**src/rtl/comp_stream_sequencer.sv**
```systemverilog
`default_nettype none
// ============================================================================
// Module   : comp_stream_sequencer
// Function : Job controller that streams a counted run of 64-bit words into
//            the compressor, then waits for its output to drain.
// Revision : 1.0  initial release
// ============================================================================
module comp_stream_sequencer #(
   parameter int CNT_BITS      = 20,
   parameter int DRAIN_IDLE    = 64,
   parameter int DRAIN_TIMEOUT = 20480,
   parameter int TO_BITS       = 16
) (
   input  logic                clk_i,
   input  logic                rst_ni,
   input  logic                start_i,
   input  logic [CNT_BITS-1:0] word_count_i,
   input  logic                pause_i,
   input  logic                src_valid_i,
   input  logic [63:0]         src_data_i,
   output logic                src_ready_o,
   input  logic                comp_rdy_i,
   input  logic                comp_dump_i,
   input  logic [7:0]          comp_valid_bits_i,
   output logic                stall_o,
   output logic                data_in_valid_o,
   output logic [63:0]         data_in_o,
   output logic                busy_o,
   output logic                done_o,
   output logic                timeout_o,
   output logic [CNT_BITS-1:0] words_sent_o,
   output logic [31:0]         bits_out_o
);

   localparam logic [2:0]          c_ST_IDLE  = 3'd0;
   localparam logic [2:0]          c_ST_FETCH = 3'd1;
   localparam logic [2:0]          c_ST_SEND  = 3'd2;
   localparam logic [2:0]          c_ST_DRAIN = 3'd3;
   localparam logic [2:0]          c_ST_DONE  = 3'd4;
   localparam logic [TO_BITS-1:0]  c_IDLE_LAST = TO_BITS'(DRAIN_IDLE - 1);
   localparam logic [TO_BITS-1:0]  c_TO_LAST   = TO_BITS'(DRAIN_TIMEOUT - 1);
   localparam logic [TO_BITS-1:0]  c_TO_ONE    = TO_BITS'(1);
   localparam logic [CNT_BITS-1:0] c_CNT_ONE   = CNT_BITS'(1);

   logic [2:0]          state_q, state_d;
   logic                stall_q;
   logic                dvalid_q, dvalid_d;
   logic [63:0]         data_q, data_d;
   logic [CNT_BITS-1:0] remaining_q, remaining_d;
   logic [CNT_BITS-1:0] words_q, words_d;
   logic [31:0]         bits_q, bits_d;
   logic                timeout_q, timeout_d;
   logic [TO_BITS-1:0]  idle_cnt_q, idle_cnt_d;
   logic [TO_BITS-1:0]  to_cnt_q, to_cnt_d;

   logic w_xfer;
   logic w_last;
   logic w_take;
   logic w_idle;
   logic w_idle_exit;
   logic w_to_exit;

   assign w_xfer      = dvalid_q & comp_rdy_i & ~stall_q;
   assign w_last      = (remaining_q == c_CNT_ONE);
   assign w_take      = src_valid_i & src_ready_o;
   assign w_idle      = (comp_valid_bits_i == 8'd0) & ~comp_dump_i;
   // The idle-run exit has priority over the timeout when both land together.
   assign w_idle_exit = (state_q == c_ST_DRAIN) & w_idle & (idle_cnt_q == c_IDLE_LAST);
   assign w_to_exit   = (state_q == c_ST_DRAIN) & ~w_idle_exit & (to_cnt_q == c_TO_LAST);

   always_ff @(posedge clk_i or negedge rst_ni) begin
      if (!rst_ni) begin
         state_q <= c_ST_IDLE;
      end else begin
         state_q <= state_d;
      end
   end

   always_comb begin
      state_d = state_q;
      case (state_q)
         c_ST_IDLE: begin
            if (start_i) begin
               state_d = (word_count_i != '0) ? c_ST_FETCH : c_ST_DONE;
            end
         end
         c_ST_FETCH: begin
            if (w_take) begin
               state_d = c_ST_SEND;
            end
         end
         c_ST_SEND: begin
            if (w_xfer) begin
               if (w_last) begin
                  state_d = c_ST_DRAIN;
               end else if (!w_take) begin
                  state_d = c_ST_FETCH;
               end
            end
         end
         c_ST_DRAIN: begin
            if (w_idle_exit || w_to_exit) begin
               state_d = c_ST_DONE;
            end
         end
         c_ST_DONE: state_d = c_ST_IDLE;
         default:   state_d = c_ST_IDLE;
      endcase
   end

   always_comb begin
      busy_o      = 1'b0;
      done_o      = 1'b0;
      src_ready_o = 1'b0;
      case (state_q)
         c_ST_FETCH: begin
            busy_o      = 1'b1;
            src_ready_o = 1'b1;
         end
         c_ST_SEND: begin
            busy_o      = 1'b1;
            src_ready_o = w_xfer & ~w_last;
         end
         c_ST_DRAIN: busy_o = 1'b1;
         c_ST_DONE:  done_o = 1'b1;
         default: ;
      endcase
   end

   always_comb begin
      data_d      = data_q;
      dvalid_d    = dvalid_q;
      remaining_d = remaining_q;
      words_d     = words_q;
      bits_d      = bits_q;
      timeout_d   = timeout_q;
      idle_cnt_d  = '0;
      to_cnt_d    = '0;
      if ((state_q != c_ST_IDLE) && (state_q != c_ST_DONE)) begin
         bits_d = bits_q + {24'd0, comp_valid_bits_i};
      end
      case (state_q)
         c_ST_IDLE: begin
            if (start_i) begin
               remaining_d = word_count_i;
               words_d     = '0;
               bits_d      = '0;
               timeout_d   = 1'b0;
            end
         end
         c_ST_FETCH: begin
            if (w_take) begin
               data_d   = src_data_i;
               dvalid_d = 1'b1;
            end
         end
         c_ST_SEND: begin
            if (w_xfer) begin
               words_d     = words_q + c_CNT_ONE;
               remaining_d = remaining_q - c_CNT_ONE;
               if (w_last) begin
                  dvalid_d = 1'b0;
               end else if (w_take) begin
                  data_d = src_data_i;
               end else begin
                  dvalid_d = 1'b0;
               end
            end
         end
         c_ST_DRAIN: begin
            idle_cnt_d = w_idle ? (idle_cnt_q + c_TO_ONE) : '0;
            to_cnt_d   = to_cnt_q + c_TO_ONE;
            if (w_to_exit) begin
               timeout_d = 1'b1;
            end
         end
         default: ;
      endcase
   end

   always_ff @(posedge clk_i or negedge rst_ni) begin
      if (!rst_ni) begin
         stall_q     <= 1'b0;
         dvalid_q    <= 1'b0;
         data_q      <= '0;
         remaining_q <= '0;
         words_q     <= '0;
         bits_q      <= '0;
         timeout_q   <= 1'b0;
         idle_cnt_q  <= '0;
         to_cnt_q    <= '0;
      end else begin
         stall_q     <= pause_i;
         dvalid_q    <= dvalid_d;
         data_q      <= data_d;
         remaining_q <= remaining_d;
         words_q     <= words_d;
         bits_q      <= bits_d;
         timeout_q   <= timeout_d;
         idle_cnt_q  <= idle_cnt_d;
         to_cnt_q    <= to_cnt_d;
      end
   end

   assign stall_o         = stall_q;
   assign data_in_valid_o = dvalid_q;
   assign data_in_o       = data_q;
   assign timeout_o       = timeout_q;
   assign words_sent_o    = words_q;
   assign bits_out_o      = bits_q;

endmodule
`default_nettype wire

```
**config.mk**
```make
export PLATFORM = asap7
export DESIGN_NAME = comp_stream_sequencer
export DESIGN_NICKNAME = d
export VERILOG_FILES = /design/src/rtl/comp_stream_sequencer.sv
export SDC_FILE = /design/constraint.sdc
export NUM_CORES = 1
export LEC_CHECK = 0
export ABC_CLOCK_PERIOD_IN_PS = 580
export BUFFER_PORTS_ARGS = -buffer_cell BUFx2_ASAP7_75t_R
export CORE_MARGIN = 2
export CORE_UTILIZATION = 50
export CORNER = WC
export DETAILED_ROUTE_END_ITERATION = 10
export PLACE_DENSITY_LB_ADDON = 0.25
export RECOVER_POWER = 50
export SYNTH_ARGS = -nofsm -noshare
export SYNTH_HDL_FRONTEND = slang
export SYNTH_SLANG_ARGS = --single-unit
```
**constraint.sdc**
```tcl
# times in ps, capacitances in fF
create_clock -name clk_i -period 580 [get_ports clk_i]
set_input_delay 87 -clock clk_i [delete_from_list [all_inputs] [get_ports clk_i]]
set_output_delay 87 -clock clk_i [all_outputs]
set_load 5 [all_outputs]
```
==> results of run 1 <==
-- cells in the final DEF, fill, tap and decap left out, types with 3 or more instances in the layout --
cell type    count
AND2x2          44
AND3x1          62
AND4x1          11
AND5x1           6
AO21x1         109
AO221x1          5
AO22x1           5
AO31x2           3
AO32x1           4
AOI21x1         15
AOI221x1         3
AOI22x1         10
BUFx10          18
BUFx2          354
DFFASRHQNx1    174
INVx1          154
INVx2            3
INVx5            4
INVx8            5
NAND2x1         45
NOR2x1          75
OA211x2          6
OA21x2          19
OA22x2           3
OAI21x1         30
OAI22x1          4
OR2x2           18
OR3x1           48
OR4x1           23
OR5x1           16
TIEHIx1        174
XNOR2x2         19
XOR2x2           9
-- repair_timing --
item | in CTS | in global routing
pin swaps | 1 | 6
hold buffers | 75 | 2
endpoints found under the hold margin | 158 | 3
resized for setup | 8 | 4
cloned | 0 | 1
setup buffers | 2 | 10
setup endpoints to repair | 2 | 8
-- flip-flops by register name (all words and copies together) (netlist names) --
name	count
timeout_o	1
data_in_valid_o	1
words_sent_o	20
state_q	3
to_cnt_q	16
bits_out_o	32
remaining_q	20
data_in_o	64
stall_o	1
idle_cnt_q	16
-- cells by family (layout without fill, tap and decap cells) --
family | after synthesis | count (layout) | share of synthesized area [%]
compound gates | 222 | 222 | 17.7
xor+xnor | 29 | 29 | 3.39
fa+ha+maj | 1 | 1 | 0.148
buf+inv | 203 | 551 | 7.43
flops | 174 | 174 | 47.9
other cells | 1 | 174 | 0.0318
simple gates | 353 | 353 | 23.4
-- stage by stage --
| stage | setup WS (ps) | hold slack, ps | cells | instance area, um^2 | utilization (%) |
|---|---|---|---|---|---|
| 2_1_floorplan | -12.3 | 58.8 | 1156 | 145 | - |
| 3_3_place_gp | 14.5 | 91.9 | 1502 | 166 | 61.9 |
| 3_5_place_dp | 4.80 | 92.9 | 1502 | 166 | 61.9 |
| 4_1_cts | 2.52 | 2.03 | 1611 | 177 | 66.3 |
| 5_1_grt | 0.785 | 2.71 | 1624 | 178 | 66.6 |
| 6_report | 15.5 | 9.39 | 1624 | 178 | 66.6 |
-- worst paths after layout --
kind                                     start  depth (start not counted)               end
worst max-delay path                state_q[0]                          6       src_ready_o
worst min-delay path            src_data_i[32]                          3     data_in_o[32]
worst max register to register   bits_out_o[0]                         10    bits_out_o[30]
worst min register to register  remaining_q[3]                          1    remaining_q[3]
max in group asynchronous               rst_ni                          4  words_sent_o[16]
min in group asynchronous               rst_ni                          3     data_in_o[62]
-- critical path, cell delays in order (launching register included) --
cell,delay (ps)
DFFASRHQNx1,107
NAND2x1,20
OR4x1,77
BUFx6f,41
INVx2,23
OA22x2,39
BUFx2,41
-- where the power goes --
part           internal, mW  total, mW  switching, mW  leakage (nW)
Clock                 0.116      0.238          0.122           105
Combinational         0.305      0.722          0.416          1320
Sequential            0.357      0.430         0.0730           372
-- layout make-up --
| cell class | count | area [um^2] | area share, % |
|---|---|---|---|
| Timing Repair Buffer | 362 | 26.8 | 15.0 |
| Multi-Input combinational cell | 605 | 61.6 | 34.6 |
| Clock buffer | 18 | 3.57 | 2.00 |
| Clock inverter | 14 | 2.35 | 1.32 |
| Sequential cell | 174 | 66.0 | 37.0 |
| Tap cell | 120 | 3.50 | 1.96 |
| Inverter | 157 | 6.91 | 3.88 |
| Tie cell | 174 | 7.61 | 4.27 |
-- per-layer routing --
layer / GRT usage (%) / wire [um] / vias up
M5: 3.25 / 180 / 0
M4: 2.70 / 297 / 174
M1: - / - / 4125
M2: 20.3 / 1140 / 5810
M6: 0 / 0 / 0
M3: 18.9 / 1660 / 676
M7: 0 / 0 / -
==> metrics.md, run 1 <==
| Metric | Value |
|---|---|
| Largest net degree at the start of global routing | 89 |
| Count of cell types in the netlist | 39 |
| Die Y | 20.6 um |
| Share of layout cells above drive strength 1 | 35.0% |
| CTS tree | built |
| Synthesis-stage register bit count | 174 |
| # fillers | 1411 |
| Syn avg cell area | 0.140 um^2 |
| Die area | 424 um^2 |
| Synthesized instance count | 983 |
| NumNets Final | 1591 |
| Violated checks | max-slew violations |
| Core area | 268 um^2 |
| Clock root cell | BUFx4 |
| Commonest cells in the netlist | DFFASRHQNx1, INVx1, AO21x1 |
| Final Max Slew Viols | 89 |
| Final RePlAce weighted congestion | 0.585 |
| Worst EP required | 493 ps |
| Primary FF master, synth | DFFASRHQNx1 |
| Max-slew headroom | -94.2% |
| Vias/cell | 6.64 |
| Static Leak | 1790 nW |
| TritonCTS buffer count | 17 |
| Cells taking the most area after synthesis | DFFASRHQNx1, AO21x1, INVx1 |
| Worst-path fanout max | 8 |
| Crit Path Category | reg -> out |
| Layout Skew | 10.1 ps |
| Final number of setup-violating endpoints | 0 |
| Period utilization | 97.3% |
| Final wirelength | 3.27 mm |
| Congestion Overflow GR | 0 |
| Detail Placement HPWL | 2.49 mm |
| Initial DRC Count | 234 |
| Worst reg-to-reg setup slack | 17 ps |
| Synth Cell Area | 138 um^2 |
| Startpoint Class | register |
| Routed vias | 10.8k |
| Vias in the first global route | 9951 |
| Die X-Extent | 20.6 um |
| Antenna-violating nets left | 0 |
| Maximum VDD drop | 4750 uV |
| Tot GR Track Use | 9.21% |
| Share of the synthesized area in the top cell type | 47.9% |
| First-pass GRT wire length | 5.15 mm |
| Clock buffer depth | 2 |
| Reg clk slew, reported paths | 33 ps |
| DR pass1 iterations | 6 |
| Port Buffer Count | 220 |
| Status | finished with violations |
| Max Fclk | 1.77 GHz |
| Initial Utilization | 51.4% |
| Tmin final | 565 ps |
| TNS Setup | 0 ps |
| Most numerous cell in the Yosys netlist | DFFASRHQNx1 |
| Worst hold path class | in -> reg |
| Yosys warns | 1 |
| RSZ-0062 raised after global routing | no |
| PwrDens | 7800 nW/um^2 |
| Area leader, netlist | DFFASRHQNx1 |
| CP endpoint kind | output pin |
| Endpoints failing hold | 0 |
| Antenna diodes | 0 |
| Number of max-cap violations | 0 |
| Row cnt | 60 |
| Per-cell routed wire length | 2.02 um |
| DRC Markers | 0 |
| FFs w/ async S/R, synth | 100% |
| Clock sink count | 174 |
| Post-synthesis sequential area ratio | 47.9% |
| Number of I/O pins | 221 |
| Area grow syn2layout | 29.5% |
| Slew @ Worst Pin | 621 ps |
| Final Power | 1.39 mW |
| Worst path arrival time | 478 ps |
| Clk Latency, worst-skew pair | 128 ps |
| Max H-tree Level | 4 |
Note: power is estimated with default switching activity, not from simulation.
==> inputs of run 2 (changes only) <==
==> constraint.sdc (replaced) <==
# times in ps, capacitances in fF
create_clock -name clk_i -period 580 [get_ports clk_i]
set_input_delay 87 -clock clk_i [delete_from_list [all_inputs] [get_ports clk_i]]
set_output_delay 87 -clock clk_i [all_outputs]
set_load 0.5 [all_outputs]
==> run 2 against run 1 <==
  * Sequential power about the same
  * Largest power group unchanged
  * Count of clock-buffer cells in the layout fell by 1
  * Sequential share of layout area shrank 0.13 points
  * First-iteration DRC count is 52% higher
  * The flow still finishes with violations (max-slew violations)
  * Largest cell class unchanged
  * Critical path type unchanged
  * Sequential cell count unchanged
==> metrics.md, run 2 (synthesis gave the netlist of run 1 again) <==
| Metric | Value |
|---|---|
| Per-cell routed wire length | 2.04 um (+1.4%) |
| Number of I/O pins | 221 (unchanged) |
| M3 WL | 1.67 mm (+1.0%) |
| Reg clk slew, reported paths | 29 ps (-3 ps) |
| Die Y | 20.6 um (unchanged) |
| Period utilization | 98.2% (+0.86 points) |
| Antenna diodes | 0 (unchanged) |
| Vias in the first global route | 10.1k (+1.4%) |
| Max Fclk | 1.76 GHz (-0.87%) |
| R2R depth | 10 (unchanged) |
| DR pass1 iterations | 4 (-2) |
| Endpoints failing hold | 0 (unchanged) |
| Commonest non-fill, non-tap cell in the layout | BUFx2 |
| Core area | 268 um^2 (unchanged) |
| RSZ-0062 raised after global routing | yes |
| HP Start | pause_i |
| NumNets Final | 1591 (unchanged) |
| Clock root cell | BUFx4 |
| Vias/cell | 6.77 (+1.9%) |
| M2 Routed Length | 1.11 mm (-3.0%) |
| CP endpoint kind | output pin |
| Reg-to-reg critical path endpoint | bits_out_o[22] |
| Maximum VDD drop | 3980 uV (-16%) |
| Max FFs per register | 64 (unchanged) |
| WL M4 | 349 um (+18%) |
| Worst reg-to-reg setup slack | 24 ps (+7 ps) |
| Final non-filler cell total | 1624 (unchanged) |
| Hold Path End | stall_o |
| Number of max-cap violations | 0 (unchanged) |
| Static Leak | 1790 nW (about the same) |
| FF/Latch Area | 66.0 um^2 (unchanged) |
| Layout Skew | 13.2 ps (+3.12 ps) |
| Crit path from | stall_o |
| Startpoint Class | register |
| Hold depth | 3 (unchanged) |
| Worst path arrival time | 483 ps (+5 ps) |
| Clock buffer depth | 2 (unchanged) |
| Tot GR Track Use | 9.24% (+0.034 points) |
| R2R Path Start | bits_out_o[0] |
| Area grow syn2layout | 30.0% |
| Status | finished with violations |
| Max-slew headroom | -38.8% (+55 points) |
| Worst EP required | 493 ps (about the same) |
| Port Buffer Count | 220 (unchanged) |
| Clock sink count | 174 (unchanged) |
| Die X-Extent | 20.6 um (unchanged) |
| Final Power | 1.27 mW (-8.9%) |
| First-pass GRT wire length | 5.18 mm (+0.62%) |
| Routed vias | 11.0k (+1.9%) |
| Final Max Slew Viols | 132 (+48%) |
| # fillers | 1458 (+3.3%) |
| Congestion Overflow GR | 0 (unchanged) |
| Detail Placement HPWL | 2.50 mm (+0.32%) |
| Clk Latency, worst-skew pair | 131 ps (+3 ps) |
| Worst hold path class | in -> reg |
| PwrDens | 7080 nW/um^2 (-9.2%) |
| Final RePlAce weighted congestion | 0.578 (-1.1%) |
| Antenna-violating nets left | 0 (unchanged) |
| Violated checks | max-slew violations |
| Multi-input logic area | 61.5 um^2 (-0.31%) |
| Worst-path fanout max | 8 (unchanged) |
| Row cnt | 60 (unchanged) |
| Initial Utilization | 51.4% (unchanged) |
| TritonCTS buffer count | 17 (unchanged) |
| Placed Cells | 1505 (+0.20%) |
| Hold slack | 6.97 ps (-2.42 ps) |
| Most frequent cells in the layout | BUFx2, DFFASRHQNx1, TIEHIx1, INVx1, AO21x1 |
| Tmin final | 570 ps (+4.97 ps) |
| Die area | 424 um^2 (unchanged) |
| Share of layout cells above drive strength 1 | 34.8% (-0.20 points) |
| DRC Markers | 0 (unchanged) |
| Largest net degree at the start of global routing | 62 (-30%) |
| Crit Path Category | reg -> out |
| CTS tree | built |
| Final wirelength | 3.32 mm (+1.4%) |
| Initial DRC Count | 355 (+52%) |
| Final number of setup-violating endpoints | 0 (unchanged) |
| Max H-tree Level | 4 (unchanged) |
| Slew @ Worst Pin | 444 ps (-177 ps) |
-- run 2: changes by cell type in the layout (fill, tap and decap cells not counted), moves of 2 or more --
cell,delta
CKINVDCx8,+3
INVx8,-3
BUFx2,-2
BUFx3,+2
BUFx6f,+2
INVx1,+2
INVx2,-2
INVx5,-2
INVx6,+2
-- run 2: what timing repair did --
item,CTS,global route
pin swaps,0,1
endpoints found under the setup margin,1,4
endpoints found under the hold margin,142,2
gates resized for setup,7,2
hold buffers,76,2
setup buffers,6,2
gates cloned,0,1
-- run 2: report_power, final --
group	total (mW)	switching, mW	internal [mW]
Sequential	0.431	0.0743	0.357
Clock	0.241	0.128	0.113
Combinational	0.594	0.289	0.303
Total	1.27	0.492	0.773
-- run 2: metal layers --
layer	GRT usage, %	part of all wire (%)	up-vias
M1	-	-	4126
M2	19.7	33	5899
M3	19.1	50	769
M4	2.90	11	190
M5	3.51	5.7	2
M6	0	0	2
M7	0	0.030	-
-- run 2: worst max-delay path by stage --
stage,endpoint,slack (ps),cells after the start
2_1_floorplan,bits_out_o[22],3,11
3_3_place_gp,bits_out_o[30],26,11
3_5_place_dp,data_in_o[0],18,8
4_1_cts,src_ready_o,4,6
5_1_grt,src_ready_o,-5,6
6_report,src_ready_o,10,6
-- run 2: critical path, stage by stage (launching register included) --
cell	delay, ps
DFFASRHQNx1	107
NAND2x1	26
OR4x1	75
BUFx3	48
INVx2	27
OA22x2	40
BUFx2	26
-- run 2: per-stage QoR --
| stage | util, % | setup WS (ps) | instance area (um^2) | TNS (ps) |
|---|---|---|---|---|
| after floorplan | - | 3.03 | 145 | 0 |
| after global placement | 62.0 | 25.9 | 166 | 0 |
| after detailed placement | 62.0 | 17.8 | 166 | 0 |
| after CTS | 66.8 | 3.68 | 179 | 0 |
| after global routing | 66.8 | -4.92 | 179 | -4.92 |
| final | 66.8 | 10.5 | 179 | 0 |
-- run 2: area by class of cell --
cell class / count / area share (%)
multi-input combinational: 605 / 34.3
tie: 174 / 4.25
tap: 120 / 1.96
inverter: 157 / 3.85
sequential: 174 / 36.9
clock inverter: 15 / 1.84
clock buffer: 17 / 1.88
timing repair buffer: 362 / 15.0
